File: src/rtl/dbus_interconnect.sv
// dbus_interconnect: data-bus address decoder/router between the CPU data
// port and NREGIONS slaves. Writes are routed combinationally by address.
// Read data is selected one cycle after the address. Unmapped accesses return
// ERR_DATA, are captured in sticky fault registers and raise fault_irq.
//
// Ports
//   clk, reset        system clock; synchronous active-high reset
//   dread_addr/en     CPU read address; the strobe is used only for faults
//   dread_data        read data, valid the cycle after dread_addr
//   dwrite_addr/data  CPU write address and data
//   dwrite_en         CPU byte write enables
//   s_dwrite_en       per-region byte enables (slice i -> region i)
//   s_dwrite_data     write data broadcast to all regions
//   s_dread_data      per-region read data (slice i from region i)
//   fault_clear       clears fault_valid and fault_count
//   fault_valid/addr/is_write/count/irq  sticky unmapped-access capture
module dbus_interconnect #(
  parameter int unsigned NREGIONS = 4,
  parameter int unsigned ADDRW    = 16,
  parameter int unsigned DATAW    = 16,
  parameter logic [NREGIONS*ADDRW-1:0] REGION_BASE  = {16'h2000, 16'h1000, 16'h0100, 16'h0000},
  parameter logic [NREGIONS*ADDRW-1:0] REGION_LIMIT = {16'hffff, 16'h1fff, 16'h01ff, 16'h00ff},
  parameter logic [DATAW-1:0]          ERR_DATA     = 16'hffff
) (
  input  logic                           clk,
  input  logic                           reset,
  input  logic [ADDRW-1:0]               dread_addr,
  input  logic                           dread_en,
  output logic [DATAW-1:0]               dread_data,
  input  logic [ADDRW-1:0]               dwrite_addr,
  input  logic [DATAW-1:0]               dwrite_data,
  input  logic [DATAW/8-1:0]             dwrite_en,
  output logic [NREGIONS*(DATAW/8)-1:0]  s_dwrite_en,
  output logic [DATAW-1:0]               s_dwrite_data,
  input  logic [NREGIONS*DATAW-1:0]      s_dread_data,
  input  logic                           fault_clear,
  output logic                           fault_valid,
  output logic [ADDRW-1:0]               fault_addr,
  output logic                           fault_is_write,
  output logic [7:0]                     fault_count,
  output logic                           fault_irq
);

  localparam int unsigned BEW  = DATAW / 8;
  // Three index bits cover the 1..8 region range; the MSB of a decode is the miss flag.
  localparam int unsigned IDXW = 3;
  localparam int unsigned SELW = IDXW + 1;

  if (NREGIONS < 1 || NREGIONS > 8 || (DATAW % 8) != 0) begin : g_param_check
    $error("dbus_interconnect: NREGIONS must be 1..8 and DATAW a multiple of 8");
  end

  // Address decode: {miss, index}; scanning downward lets the lowest index win overlaps.
  function automatic logic [SELW-1:0] decode(input logic [ADDRW-1:0] a);
    logic            hit;
    logic [IDXW-1:0] idx;
    hit = 1'b0;
    idx = '0;
    for (int i = int'(NREGIONS) - 1; i >= 0; i--) begin
      if (a >= REGION_BASE[i*ADDRW +: ADDRW] && a <= REGION_LIMIT[i*ADDRW +: ADDRW]) begin
        hit = 1'b1;
        idx = IDXW'(i);
      end
    end
    return {~hit, idx};
  endfunction

  logic [SELW-1:0] wr_sel;
  logic [SELW-1:0] rd_sel;
  logic            wr_miss;
  logic            rd_miss;

  assign wr_sel  = decode(dwrite_addr);
  assign rd_sel  = decode(dread_addr);
  assign wr_miss = (|dwrite_en) & wr_sel[IDXW];
  assign rd_miss = dread_en & rd_sel[IDXW];

  // Write routing: enables go only to the winning region, none on a miss.
  always_comb begin
    s_dwrite_en = '0;
    for (int i = 0; i < int'(NREGIONS); i++) begin
      if (!wr_sel[IDXW] && wr_sel[IDXW-1:0] == IDXW'(i)) begin
        s_dwrite_en[i*BEW +: BEW] = dwrite_en;
      end
    end
  end

  assign s_dwrite_data = dwrite_data;

  // Read select register, loaded every cycle regardless of dread_en.
  logic [SELW-1:0] sel_q;

  always_ff @(posedge clk) begin
    if (reset) begin
      sel_q <= {1'b1, IDXW'(0)};
    end else begin
      sel_q <= rd_sel;
    end
  end

  // Read return mux driven from the registered select.
  always_comb begin
    dread_data = ERR_DATA;
    for (int i = 0; i < int'(NREGIONS); i++) begin
      if (!sel_q[IDXW] && sel_q[IDXW-1:0] == IDXW'(i)) begin
        dread_data = s_dread_data[i*DATAW +: DATAW];
      end
    end
  end

  // Fault capture: clear applies first, then this cycle's events.
  logic             fault_valid_q, fault_valid_d;
  logic [ADDRW-1:0] fault_addr_q, fault_addr_d;
  logic             fault_is_write_q, fault_is_write_d;
  logic [7:0]       fault_count_q, fault_count_d;
  logic [7:0]       cnt_base;
  logic [8:0]       cnt_sum;

  always_comb begin
    fault_valid_d    = (fault_valid_q & ~fault_clear) | rd_miss | wr_miss;
    fault_addr_d     = fault_addr_q;
    fault_is_write_d = fault_is_write_q;
    if (wr_miss) begin
      fault_addr_d     = dwrite_addr;
      fault_is_write_d = 1'b1;
    end else if (rd_miss) begin
      fault_addr_d     = dread_addr;
      fault_is_write_d = 1'b0;
    end
    cnt_base      = fault_clear ? 8'd0 : fault_count_q;
    cnt_sum       = 9'(cnt_base) + 9'(rd_miss) + 9'(wr_miss);
    fault_count_d = cnt_sum[8] ? 8'hff : cnt_sum[7:0];
  end

  always_ff @(posedge clk) begin
    if (reset) begin
      fault_valid_q    <= 1'b0;
      fault_addr_q     <= '0;
      fault_is_write_q <= 1'b0;
      fault_count_q    <= 8'd0;
    end else begin
      fault_valid_q    <= fault_valid_d;
      fault_addr_q     <= fault_addr_d;
      fault_is_write_q <= fault_is_write_d;
      fault_count_q    <= fault_count_d;
    end
  end

  assign fault_valid    = fault_valid_q;
  assign fault_addr     = fault_addr_q;
  assign fault_is_write = fault_is_write_q;
  assign fault_count    = fault_count_q;
  assign fault_irq      = fault_valid_q;

endmodule

File: config.mk
export PLATFORM = asap7
export DESIGN_NAME = dbus_interconnect
export DESIGN_NICKNAME = d
export VERILOG_FILES = /design/src/rtl/dbus_interconnect.sv
export SDC_FILE = /design/constraint.sdc
export NUM_CORES = 1
export LEC_CHECK = 0
export ABC_AREA = 1
export BUFFER_PORTS_ARGS = -buffer_cell BUFx2_ASAP7_75t_R
export CAP_MARGIN = 40
export CORE_ASPECT_RATIO = 0.9
export CORE_MARGIN = 1
export CORE_UTILIZATION = 46
export CORNER = WC
export DETAILED_ROUTE_END_ITERATION = 6
export PLACE_DENSITY_LB_ADDON = 0.12
export SKIP_LAST_GASP = 1
export SYNTH_ARGS = -nofsm -noshare
export SYNTH_HDL_FRONTEND = slang
export SYNTH_SLANG_ARGS = --single-unit
export TNS_END_PERCENT = 50
File: constraint.sdc
# times in ps, capacitances in fF
create_clock -name clk -period 430 [get_ports clk]
set_input_delay 21.5 -clock clk [delete_from_list [all_inputs] [get_ports clk]]
set_output_delay 21.5 -clock clk [all_outputs]
set_load 10 [all_outputs]
# ---- Word-level counts from Yosys, hierarchy flattened
# Index checks and enable logic that the tools add are counted.
dict set report classes {
  bitwise_logic 8
  n_eq_ne 6
  muxes 29
  magnitude_cmp 12
  addsub 2
  reduce_logical 20
}
# op n
set op_table {}
lappend op_table {{2-to-1 mux 16 bit} 6}
lappend op_table {{greater-or-equal comparator 16 x 13 -> 1 bit (second input constant)} 2}
lappend op_table {{greater-or-equal comparator 16 x 14 -> 1 bit (second input constant)} 2}
lappend op_table {{greater-or-equal comparator 16 x 9 -> 1 bit (second input constant)} 2}
lappend op_table {{less-or-equal comparator 16 x 13 -> 1 bit (second input constant)} 2}
lappend op_table {{less-or-equal comparator 16 x 8 -> 1 bit (second input constant)} 2}
lappend op_table {{less-or-equal comparator 16 x 9 -> 1 bit (second input constant)} 2}
lappend op_table {{2-to-1 mux 2 bit} 9}
lappend op_table {{2-to-1 mux 8 bit} 2}
lappend op_table {{== test 3 x 2 -> 1 bit (second input constant)} 4}
lappend op_table {{logical AND 1 bit} 12}
lappend op_table {{2-to-1 mux 1 bit} 11}
lappend op_table {{adder 8 x 1 -> 9 bit} 1}
lappend op_table {{adder 9 x 1 -> 9 bit} 1}
lappend op_table {{== test 3 x 1 -> 1 bit (second input constant)} 2}
lappend op_table {{logical NOT 3 bit} 2}
lappend op_table {{OR reduction 2 bit} 2}
lappend op_table {{OR reduction 4 bit} 1}
lappend op_table {{bitwise AND 1 bit} 3}
lappend op_table {{2-to-1 mux 3 bit} 1}
lappend op_table {{NOT 1 bit} 3}
lappend op_table {{OR reduction 3 bit} 1}
lappend op_table {{bitwise OR 1 bit} 2}
lappend op_table {{nonzero test 2 bit} 1}
lappend op_table {{logical NOT 1 bit} 1}
dict set report word_totals {
  wordCells 85
  register_bits 30
  out_inout_bits 67
  input_bits 118
}

# ---- Depth between registers and ports, before layout
# Gate-level depths: netlist (run 1).
dict set report depth {
  word_depth 10
  mapped_depth 13
  ltp_nobuf 13
}

# ---- Least setup slack after synthesis (run 1)
# No wires, ideal clock.
dict set report synth_path {
  path_kind {input-to-reg}
  startpoint {input dread_addr[13]}
  endpoint {register fault_count_q[5] (netlist: fault_count[5])}
  path_slack_ps 2.8
  t_arrival_ps 398.6
  setup_ps 28.6
  required_time_ps 401.4
  path_buffers 0
  cell_stages 11
  path_cell_list {NOR3x2 > NAND2x1 > NOR3x2 > FAx1 > INVx1 > NAND2x1 > INVx1 > NAND2x2 > NOR2x2 > NAND2x1 > OA21x2}
}
dict set report synth_via {
  elab_chain_len 10
}
# item line
set synth_rtl {}
lappend synth_rtl {{start: declaration} 27} ;# input logic [ADDRW-1:0] dread_addr,
lappend synth_rtl {{greater-or-equal comparator 16 x 14 -> 1 bit (tied with other cells)} 60} ;# if (a >= REGION_BASE[i*ADDRW +: ADDRW] && a <= REGION_LIMIT[i*ADDRW +: ADDRW]) begin
lappend synth_rtl {{2-to-1 mux 1 bit or logical AND 1 bit (tied branches)} 60}
lappend synth_rtl {{2-to-1 mux 1 bit (2 in a row)} 60}
lappend synth_rtl {{2-to-1 mux 1 bit (*)} 60}
lappend synth_rtl {{NOT 1 bit (*)} 65} ;# return {~hit, idx};
lappend synth_rtl {{bitwise AND 1 bit (*)} 76} ;# assign rd_miss = dread_en & rd_sel[IDXW];
lappend synth_rtl {{adder 8 x 1 -> 9 bit (*)} 131} ;# cnt_sum = 9'(cnt_base) + 9'(rd_miss) + 9'(wr_miss);
lappend synth_rtl {{adder 9 x 1 -> 9 bit (*)} 131}
lappend synth_rtl {{2-to-1 mux 8 bit (*)} 132} ;# fault_count_d = cnt_sum[8] ? 8'hff : cnt_sum[7:0];
lappend synth_rtl {{end signal: assignment} 145} ;# fault_count_q <= fault_count_d;
lappend synth_rtl {{end: declaration} 115} ;# logic [7:0] fault_count_q, fault_count_d;
# Mark *: on every way between the ends. The rest lies on a longest branch, timed or not.
# A chain may end at the register's enable or synchronous reset.

# ---- Final worst setup path (run 1)
dict set report layout_path {
  startpoint {register sel_q[0]}
  endpoint {output dread_data[9]}
}
dict set report layout_via {
  elab_chain_len 6
}
# item line
set layout_rtl {}
lappend layout_rtl {{start: declaration} 91} ;# logic [SELW-1:0] sel_q;
lappend layout_rtl {{start signal: assignment} 95} ;# sel_q <= {1'b1, IDXW'(0)};
lappend layout_rtl {{start signal: assignment} 97} ;# sel_q <= rd_sel;
lappend layout_rtl {{logical NOT 3 bit} 105} ;# if (!sel_q[IDXW] && sel_q[IDXW-1:0] == IDXW'(i)) begin
lappend layout_rtl {{logical AND 1 bit} 105}
lappend layout_rtl {{2-to-1 mux 16 bit (3 in a row)} 105}
lappend layout_rtl {{2-to-1 mux 16 bit (*)} 105}
lappend layout_rtl {{end: declaration} 29} ;# output logic [DATAW-1:0] dread_data,
# Marks and branches as above.

==> summary.txt, run 1 <==
FINAL LAYOUT
----------------------------------------------------------------------------
P&R area growth vs syn                                                 35.6%
Layout Utilization                                                     63.6%
Number of diodes                                                           0
Fraction of layout cells with a size suffix above 1                    45.6%
Final layout net count                                                   635

ROUTING
----------------------------------------------------------------------------
Detailed Route Iter0 Violations                                           50
Initial DRT Pass Iterations                                                4
Post-detailed-route via-to-cell ratio                                   5.67
ANT nets after route                                                       0
Number of vias in the routed layout                                     3297
Average detailed-routed wire length per instance                     1.49 um
Total wirelength of the detailed-routed design                        867 um
DRC errors left                                                            0

DIE
----------------------------------------------------------------------------
Starting utilization of the core area                                  46.9%
Die Area                                                           126 sq um
Floorplan row count                                                       32
Top-Level Pins                                                           185
Core region area                                                  83.5 sq um
Y dimension of the die                                               10.8 um
Die Span X                                                           11.7 um

SYNTH
----------------------------------------------------------------------------
Cell type with the largest total area after synthesis           DFFHQNx1_ASAP7_75t_R
Fraction of registers with async set or reset after synthesis             0%
Proportion of synthesized chip area in sequential cells                21.6%
Mapped Area                                                       39.2 sq um
Largest cells by area after synthesis                           DFFHQNx1_ASAP7_75t_R 22%, INVx1_ASAP7_75t_R 11%, NOR2x1_ASAP7_75t_R 7.8%
Most instantiated cells after synthesis                         100 x INVx1_ASAP7_75t_R, 35 x NOR2x1_ASAP7_75t_R, 29 x DFFHQNx1_ASAP7_75t_R
Cell count after synthesis                                               359
Area fraction of the dominant cell type after synthesis                21.6%
Synthesis Warnings                                                         1
Post-Syn Nets                                                            478
Synth Register Bits                                                       29
Most frequent cell after synthesis                              INVx1_ASAP7_75t_R
Avg Inst Size Synth                                              0.109 sq um
Netlist cell types                                                        30
Most frequently used flop master after synthesis                DFFHQNx1_ASAP7_75t_R

TIMING
----------------------------------------------------------------------------
Worst Tran Pin Value                                                  211 ps
Skew final                                                           7.14 ps
Final critical delay including setup and external delays              414 ps
RSZ-0062 raised after global routing                                     yes
Final Setup Violations                                                     0
Relative slew slack                                                    34.0%
Final worst setup slack                                              16.4 ps
Number of hold violations in the final report                              0
Share of the clock period used by the worst path after layout          96.2%
Peak clock frequency supported by timing                            2.42 GHz
Final count of pins violating max slew                                     0

GRT
----------------------------------------------------------------------------
All-layer global routing usage                                         8.54%
Overall overflow remaining after global route                              0
Global-route wire length before repair                               1.41 mm
Vias in the first global route                                          3465
Maximum number of pins on one net before global-route repair              20

SETUP PATH
----------------------------------------------------------------------------
Critical Path End Type                                           output port
Worst R2R Start                                                 fault_count[0]
Slack of the worst reg-to-reg path                                     39 ps
Critical Path Slowest Stage Cell                                DFFHQNx1_ASAP7_75t_R
Setup crit start kind                                              flip-flop
Kind of critical path                                                reg2out
R2r worst-path depth                                                      10
Highest cell delay on the worst timing path                            94 ps
Endpoint arrival time on the critical path                            392 ps
Capture instance of the worst register-to-register path         fault_count[4]
Cells along the critical path                                   INVx1 > AND3x1 > BUFx6f > AO21x1 > AOI221x1 > BUFx5
Critical Path RT                                                      409 ps
Critical-path maximum fanout                                              19

PLACEMENT
----------------------------------------------------------------------------
Worst slack after detailed placement                                 5.98 ps
PortBufs                                                                 152
Post-detailed-placement half-perimeter wirelength                     747 um
Routability Congestion                                                 0.522

WORST HOLD PATH
----------------------------------------------------------------------------
Hold Crit Depth                                                            5
End point of the worst hold path                                fault_addr[0]
Hold Crit Class                                                       in2reg
Launch point of the worst hold path                             dread_addr[0]

CLOCK NETWORK
----------------------------------------------------------------------------
Clock tree root driver cell                                     BUFx2_ASAP7_75t_R
CTS clk-pin slew, worst paths                                          42 ps
Count of clock tree sinks                                                 29
TritonCTS buffer count                                                     5
Clk Latency, worst-skew pair                                           75 ps
CTS tree                                                                done
H-Tree Depth                                                               2
Clk buf depth                                                              2

RUN
----------------------------------------------------------------------------
Max_cap viols                                                              0

POWER
----------------------------------------------------------------------------
PnR Total Power                                                   0.000187 W
Leakage power of the design                                           658 nW
Peak VDD IR                                                        0.00141 V
Power density cells                                             3520 mW/mm^2

STATUS
----------------------------------------------------------------------------
Run status                                                      finished, final reports clean

## per-layer routing
metal | GRT usage [%] | wire (um) | share of wire, % | vias up
M7 | 0 | 0 | 0 | -
M5 | 5.79 | 116 | 13 | 0
M2 | 16.8 | 300 | 35 | 1542
M3 | 15.5 | 353 | 41 | 225
M6 | 0 | 0 | 0 | 0
M4 | 4.29 | 95 | 11 | 128
M1 | - | - | - | 1402
## critical path, delay by kind of cell, from the launching register on
family / cells / cell delay (ps)
AO/OA/AOI/OAI: 2 / 57
flip-flops: 1 / 94
buffers and inverters: 3 / 122
AND/OR/NAND/NOR: 1 / 43
## sequential cells by signal, summed over array words and instances (netlist names)
register / count
fault_irq: 1
sel_q: 3
fault_is_write: 1
fault_count: 8
fault_addr: 16
## worst max-delay path by stage
stage	start	end	slack, ps	cells past startpoint
after floorplan	dread_addr[13]	fault_count[5]	3	11
after global placement	dwrite_addr[12]	fault_count[1]	10	13
after detailed placement	dwrite_addr[12]	fault_count[4]	6	13
after CTS	sel_q[1]	dread_data[13]	-4	6
after global routing	sel_q[0]	dread_data[9]	-4	6
final	sel_q[0]	dread_data[9]	16	6
## repair_timing
item	in CTS	in global routing
endpoints found under the setup margin	16	16
resized for setup	19	12
setup buffers	0	2
hold endpoints to repair	13	2
hold buffers	10	2
## power breakdown
group	internal (W)	leakage (nW)	switching, W
combinational	0.0000290	570	0.0000470
sequential	0.0000647	75.8	0.000000854
clock	0.0000234	12.7	0.0000216
## cell families (layout without fill, tap and decap cells)
kind of cell | after synthesis | count (layout) | synth area share [%]
AND/OR/NAND/NOR | 113 | 113 | 33.7
flip-flops | 29 | 29 | 21.6
XOR/XNOR | 3 | 3 | 1.23
AO/OA/AOI/OAI | 78 | 78 | 24.6
buffers and inverters | 135 | 293 | 18.4
adder cells (fa/ha/maj) | 1 | 1 | 0.521
## layout make-up
cell class,count,area (sq um)
Fill cell,531,30.4
Clock buffer,8,0.802
Tap cell,64,1.87
Sequential cell,29,8.46
Inverter,105,4.69
Multi-Input combinational cell,195,23.6
Timing Repair Buffer,180,13.7
## per-stage QoR
step | TNS (ps) | instances | hold WS, ps | area (sq um)
floorplan | 0 | 359 | 33.4 | 39.2
global placement | 0 | 559 | 43.2 | 50.7
detailed placement | 0 | 559 | 43.2 | 50.7
CTS | -14.7 | 577 | 0.148 | 52.6
global route | -6.59 | 581 | 1.96 | 53.1
finish | 0 | 581 | 4.30 | 53.1
## layout by cell type, fill, tap and decap left out, types with 8 or more instances in the layout
| cell type | synthesis | layout |
|---|---|---|
| AND3x1_ASAP7_75t_R | 9 | 8 |
| AOI21x1_ASAP7_75t_R | 11 | 11 |
| AOI22x1_ASAP7_75t_R | 16 | 16 |
| BUFx2_ASAP7_75t_R | 26 | 164 |
| BUFx3_ASAP7_75t_R | 1 | 15 |
| DFFHQNx1_ASAP7_75t_R | 29 | 29 |
| INVx1_ASAP7_75t_R | 100 | 99 |
| NAND2x1_ASAP7_75t_R | 24 | 24 |
| NAND3x1_ASAP7_75t_R | 13 | 13 |
| NOR2x1_ASAP7_75t_R | 35 | 35 |
| NOR2x2_ASAP7_75t_R | 13 | 13 |
| OA21x2_ASAP7_75t_R | 11 | 11 |
| OAI21x1_ASAP7_75t_R | 24 | 24 |
Power figures use the tool's default switching activity.
==> run 2: changes to the inputs <==
--- a/config.mk
+++ b/config.mk
@@ -13,7 +13,7 @@
 export CORE_UTILIZATION = 46
 export CORNER = WC
 export DETAILED_ROUTE_END_ITERATION = 6
-export PLACE_DENSITY_LB_ADDON = 0.12
+export PLACE_DENSITY = 0.79
 export SKIP_LAST_GASP = 1
 export SYNTH_ARGS = -nofsm -noshare
 export SYNTH_HDL_FRONTEND = slang
==> summary.txt, run 2 (synthesis results as in run 1) <==
STATUS
----------------------------------------------------------------------------
Run status                                                      finished, final reports clean

DIE
----------------------------------------------------------------------------
Die Span X                                                           11.7 um
Floorplan row count                                                       32
Y dimension of the die                                               10.8 um
Core region area                                                  83.5 sq um
Die Area                                                           126 sq um
Top-Level Pins                                                           185
Starting utilization of the core area                                  46.9%

TIMING
----------------------------------------------------------------------------
Peak clock frequency supported by timing                            2.42 GHz
Number of hold violations in the final report                              0
Final critical delay including setup and external delays              413 ps
Worst Tran Pin Value                                                  206 ps
Worst hold slack                                                     3.51 ps
Relative slew slack                                                    35.7%
Final Setup Violations                                                     0
RSZ-0062 raised after global routing                                     yes
Final count of pins violating max slew                                     0
Skew final                                                           5.33 ps
Final total negative setup slack                                        0 ps
Share of the clock period used by the worst path after layout          96.1%

FINAL LAYOUT
----------------------------------------------------------------------------
Most frequent cells in the layout                               161 x BUFx2_ASAP7_75t_R, 99 x INVx1_ASAP7_75t_R, 35 x NOR2x1_ASAP7_75t_R, 29 x DFFHQNx1_ASAP7_75t_R
P&R area growth vs syn                                                 36.9%
Number of diodes                                                           0
Number of flip-flops under the largest register name                      16
Fraction of layout cells with a size suffix above 1                    45.9%
Final layout net count                                                   637
# fillers                                                                466
Layout Utilization                                                     64.3%
Commonest non-fill, non-tap cell in the layout                  BUFx2_ASAP7_75t_R

SETUP PATH
----------------------------------------------------------------------------
Slack of the worst reg-to-reg path                                     37 ps
Endpoint arrival time on the critical path                            392 ps
Critical Path End Type                                           output port
Critical Path RT                                                      409 ps
Cells along the critical path                                   BUFx3 > AND3x4 > BUFx4f > AO21x1 > AOI221x1 > BUFx5
Kind of critical path                                                reg2out
CP startpoint                                                       sel_q[1]
Worst R2R Start                                                 fault_count[0]
Critical Path Slowest Stage Cell                                DFFHQNx1_ASAP7_75t_R
Setup crit start kind                                              flip-flop
Critical-path maximum fanout                                               5
Highest cell delay on the worst timing path                            93 ps

RUN
----------------------------------------------------------------------------
Max_cap viols                                                              0

POWER
----------------------------------------------------------------------------
PnR Total Power                                                   0.000179 W
Peak VDD IR                                                        0.00118 V
Power density cells                                             3340 mW/mm^2
Leakage power of the design                                           679 nW

ROUTING
----------------------------------------------------------------------------
Total wirelength of the detailed-routed design                        920 um
Detailed Route Iter0 Violations                                           36
DRC errors left                                                            0
Post-detailed-route via-to-cell ratio                                   5.76
Initial DRT Pass Iterations                                                3
ANT nets after route                                                       0
Average detailed-routed wire length per instance                     1.58 um
Number of vias in the routed layout                                     3351

CLOCK NETWORK
----------------------------------------------------------------------------
Clk buf depth                                                              2
H-Tree Depth                                                               2
CTS tree                                                                done
Count of clock tree sinks                                                 29
CTS clk-pin slew, worst paths                                          40 ps
Clock tree root driver cell                                     BUFx2_ASAP7_75t_R
Clk Latency, worst-skew pair                                           72 ps
TritonCTS buffer count                                                     5

PLACEMENT
----------------------------------------------------------------------------
PortBufs                                                                 152
Post-detailed-placement half-perimeter wirelength                     778 um
Routability Congestion                                                 0.557

GRT
----------------------------------------------------------------------------
Vias in the first global route                                          3385
Global-route wire length before repair                               1.43 mm
All-layer global routing usage                                         8.69%
Overall overflow remaining after global route                              0
Maximum number of pins on one net before global-route repair              20

WORST HOLD PATH
----------------------------------------------------------------------------
Launch point of the worst hold path                             dread_addr[0]
Hold Crit Class                                                       in2reg

run 2: cell types whose count changed in the layout (fill, tap and decap cells not counted), sizes merged:
cell | previous run | this run
BUF | 188 | 189
run 2: worst max-delay path: cells and delay by family (launching register included):
| family | cells | cell delay [ps] |
|---|---|---|
| buffers and inverters | 3 | 123 |
| DFF | 1 | 93 |
| AOI/OAI and AO/OA | 2 | 59 |
| and+or+nand+nor | 1 | 43 |
run 2: metrics by stage:
| stage | setup slack (ps) | std cells | instance area, sq um |
|---|---|---|---|
| after floorplan | 2.82 | 359 | 39.2 |
| after global placement | 6.85 | 560 | 50.8 |
| after detailed placement | 6.49 | 560 | 50.8 |
| after CTS | -4.43 | 575 | 52.2 |
| after global routing | -3.15 | 582 | 53.7 |
| final | 16.7 | 582 | 53.7 |
run 2: layout make-up:
cell class | instances | area (sq um) | share of cell area (%)
multi-input combinational | 195 | 23.7 | 44.1
clock buffer | 7 | 0.554 | 1.03
timing repair buffer | 182 | 14.4 | 26.9
tap | 64 | 1.87 | 3.48
sequential | 29 | 8.46 | 15.8
inverter | 105 | 4.69 | 8.75
run 2: final timing paths:
path	cells after the start	endpoint
min reg2reg	2	fault_addr[12]
min	5	fault_addr[0]
max	6	dread_data[9]
max reg2reg	10	fault_count[2]
run 2: metal layers:
metal	track usage (%)	up-vias	wire, um
M4	4.87	104	130
M7	0	-	0
M6	0.306	0	1
M1	-	1406	-
M2	17.3	1616	320
M5	4.19	8	77
M3	16.3	217	391
run 2: repair_timing:
action | 4_1_cts | 5_1_grt
endpoints found under the setup margin | 16 | 16
gates cloned | 0 | 3
hold buffers | 7 | 1
endpoints found under the hold margin | 8 | 1
pin swaps | 0 | 1
setup buffers | 1 | 3
gates resized for setup | 17 | 34
run 2: where the power goes:
part           internal, W  switching (W)   total, W
combinational    0.0000310      0.0000476  0.0000792
clock            0.0000143      0.0000200  0.0000343
sequential       0.0000647    0.000000902  0.0000657
==> run 3: changes to the inputs <==
==> constraint.sdc (replaced) <==
# times in ps, capacitances in fF
create_clock -name clk -period 430 [get_ports clk]
set_input_delay 21.5 -clock clk [delete_from_list [all_inputs] [get_ports clk]]
set_output_delay 21.5 -clock clk [all_outputs]
set_load 5 [all_outputs]
==> summary.txt, run 3 (synthesis results as in run 1) <==
FINAL LAYOUT
----------------------------------------------------------------------------
# fillers                                                                476
Fraction of layout cells with a size suffix above 1                    45.1%
Commonest non-fill, non-tap cell in the layout                  BUFx2_ASAP7_75t_R
Final layout net count                                                   629
P&R area growth vs syn                                                 32.8%
Final Instance Count excl. Fillers                                       574
Most frequent cells in the layout                               174 x BUFx2_ASAP7_75t_R, 99 x INVx1_ASAP7_75t_R, 35 x NOR2x1_ASAP7_75t_R, 29 x DFFHQNx1_ASAP7_75t_R
Number of flip-flops under the largest register name                      16
Number of diodes                                                           0

RUN
----------------------------------------------------------------------------
Max_cap viols                                                              0

PLACEMENT
----------------------------------------------------------------------------
Worst slack after detailed placement                                 4.69 ps
PortBufs                                                                 152
Post-detailed-placement half-perimeter wirelength                     778 um
Total instance count after detailed placement                            559
Routability Congestion                                                 0.554

SETUP PATH
----------------------------------------------------------------------------
Critical Path End Type                                           output port
Setup crit start kind                                              flip-flop
Worst R2R Start                                                 fault_count[0]
Slack of the worst reg-to-reg path                                     34 ps
Capture instance of the worst register-to-register path         fault_count[1]
Critical Path Slowest Stage Cell                                DFFHQNx1_ASAP7_75t_R
Endpoint arrival time on the critical path                            389 ps
Family with the most delay on the worst path                    buffers and inverters
Count of buffer and inverter cells on the critical path                    3
R2r worst-path depth                                                      10
Cells along the critical path                                   INVx1 > AND3x1 > BUFx4f > AO21x1 > AOI221x1 > BUFx2
Critical Path RT                                                      409 ps
Kind of critical path                                                reg2out
Critical-path maximum fanout                                              19
Highest cell delay on the worst timing path                            88 ps

CLOCK NETWORK
----------------------------------------------------------------------------
CTS tree                                                                done
Clk Latency, worst-skew pair                                           72 ps
TritonCTS buffer count                                                     5
Clock tree root driver cell                                     BUFx2_ASAP7_75t_R
CTS clk-pin slew, worst paths                                          39 ps
H-Tree Depth                                                               2
Clk buf depth                                                              2
Count of clock tree sinks                                                 29

ROUTING
----------------------------------------------------------------------------
DRT M2 WL                                                             309 um
Wire length on M4                                                     128 um
ANT nets after route                                                       0
Initial DRT Pass Iterations                                                4
DRC errors left                                                            0
Post-detailed-route via-to-cell ratio                                   5.73
Routed wl M3                                                          372 um
Average detailed-routed wire length per instance                     1.55 um
Number of vias in the routed layout                                     3291
Total wirelength of the detailed-routed design                        891 um
Detailed Route Iter0 Violations                                           33

TIMING
----------------------------------------------------------------------------
Final worst setup slack                                              19.6 ps
Peak clock frequency supported by timing                            2.44 GHz
Worst Tran Pin Value                                                  207 ps
Final critical delay including setup and external delays              410 ps
Number of hold violations in the final report                              0
Final Setup Violations                                                     0
Relative slew slack                                                    35.4%
RSZ-0062 raised after global routing                                      no
Share of the clock period used by the worst path after layout          95.4%
Final count of pins violating max slew                                     0
Skew final                                                           5.27 ps
Worst hold slack                                                     3.77 ps

WORST HOLD PATH
----------------------------------------------------------------------------
Hold Crit Class                                                       in2reg
Hold Crit Depth                                                            4
Launch point of the worst hold path                             dread_addr[8]
End point of the worst hold path                                    sel_q[0]

DIE
----------------------------------------------------------------------------
Top-Level Pins                                                           185
Starting utilization of the core area                                  46.9%
Y dimension of the die                                               10.8 um
Floorplan row count                                                       32
Die Span X                                                           11.7 um
Die Area                                                           126 sq um
Core region area                                                  83.5 sq um

POWER
----------------------------------------------------------------------------
Power density cells                                             3140 mW/mm^2
Peak VDD IR                                                        0.00112 V
Leakage power of the design                                           632 nW

GRT
----------------------------------------------------------------------------
Vias in the first global route                                          3367
All-layer global routing usage                                         8.68%
Maximum number of pins on one net before global-route repair              20
Global-route wire length before repair                               1.42 mm
Overall overflow remaining after global route                              0

STATUS
----------------------------------------------------------------------------
Run status                                                      finished, final reports clean

-- run 3: cell types whose count changed in the layout (fill, tap and decap cells not counted) --
| cell | change |
|---|---|
| BUFx2_ASAP7_75t_R | +13 |
| BUFx4f_ASAP7_75t_R | -1 |
| BUFx5_ASAP7_75t_R | -1 |
| BUFx6f_ASAP7_75t_R | -10 |
| BUFx3_ASAP7_75t_R | -9 |
| AND3x2_ASAP7_75t_R | +1 |
| AND3x4_ASAP7_75t_R | -1 |
-- run 3: worst max path at each step --
stage	depth (start not counted)	to	from	slack, ps
floorplan	11	fault_count[5]	dread_addr[13]	10
global placement	13	fault_count[1]	dread_addr[13]	7
CTS	6	dread_data[5]	sel_q[0]	-2
global route	6	dread_data[5]	sel_q[0]	2
detailed placement	13	fault_count[1]	dread_addr[15]	5
finish	6	dread_data[5]	sel_q[0]	20
-- run 3: metal layers --
metal  share of wire [%]  GRT usage [%]  up-vias
M1                     -              -     1389
M2                    35           17.9     1582
M3                    42           16.2      208
M4                    14           4.52      102
M5                   9.0           3.91       10
M6                  0.11          0.306        0
M7                     0              0        -
-- run 3: area by class of cell --
type | count | area (sq um) | share of cell area, %
Tap cell | 64 | 1.87 | 3.59
Inverter | 105 | 4.69 | 9.02
Sequential cell | 29 | 8.46 | 16.2
Multi-Input combinational cell | 195 | 23.6 | 45.3
Timing Repair Buffer | 174 | 12.9 | 24.8
Clock buffer | 7 | 0.554 | 1.06
-- run 3: report_power, final --
group	total, W	internal [W]	switching, W	leakage [nW]
registers	0.0000656	0.0000647	0.000000806	75.8
clock network	0.0000344	0.0000143	0.0000201	7.54
logic	0.0000633	0.0000267	0.0000360	549
-- run 3: metrics by stage --
stage | instance area (sq um) | setup TNS (ps) | power, W | util (%)
finish | 52.1 | 0 | 0.000163 | 62.3
global route | 52.1 | 0 | 0.000169 | 62.3
CTS | 51.8 | -1.99 | 0.000164 | 62.0
detailed placement | 50.7 | 0 | 0.000130 | 60.7
global placement | 50.7 | 0 | 0.000130 | 60.7
floorplan | 39.2 | 0 | 0.000113 | -
-- run 3: what timing repair did --
item                       4_1_cts  5_1_grt
cloned                           0        0
hold endpoints to repair        11        0
setup buffers                    0        2
setup endpoints to repair       11       16
gates resized for setup          4        5
hold buffers                     6        0
-- run 3: worst min-delay path: cells and delay by family --
kind / cells / cell delay (ps)
AOI/OAI and AO/OA: 1 / 13
buffers and inverters: 2 / 37
and+or+nand+nor: 1 / 27
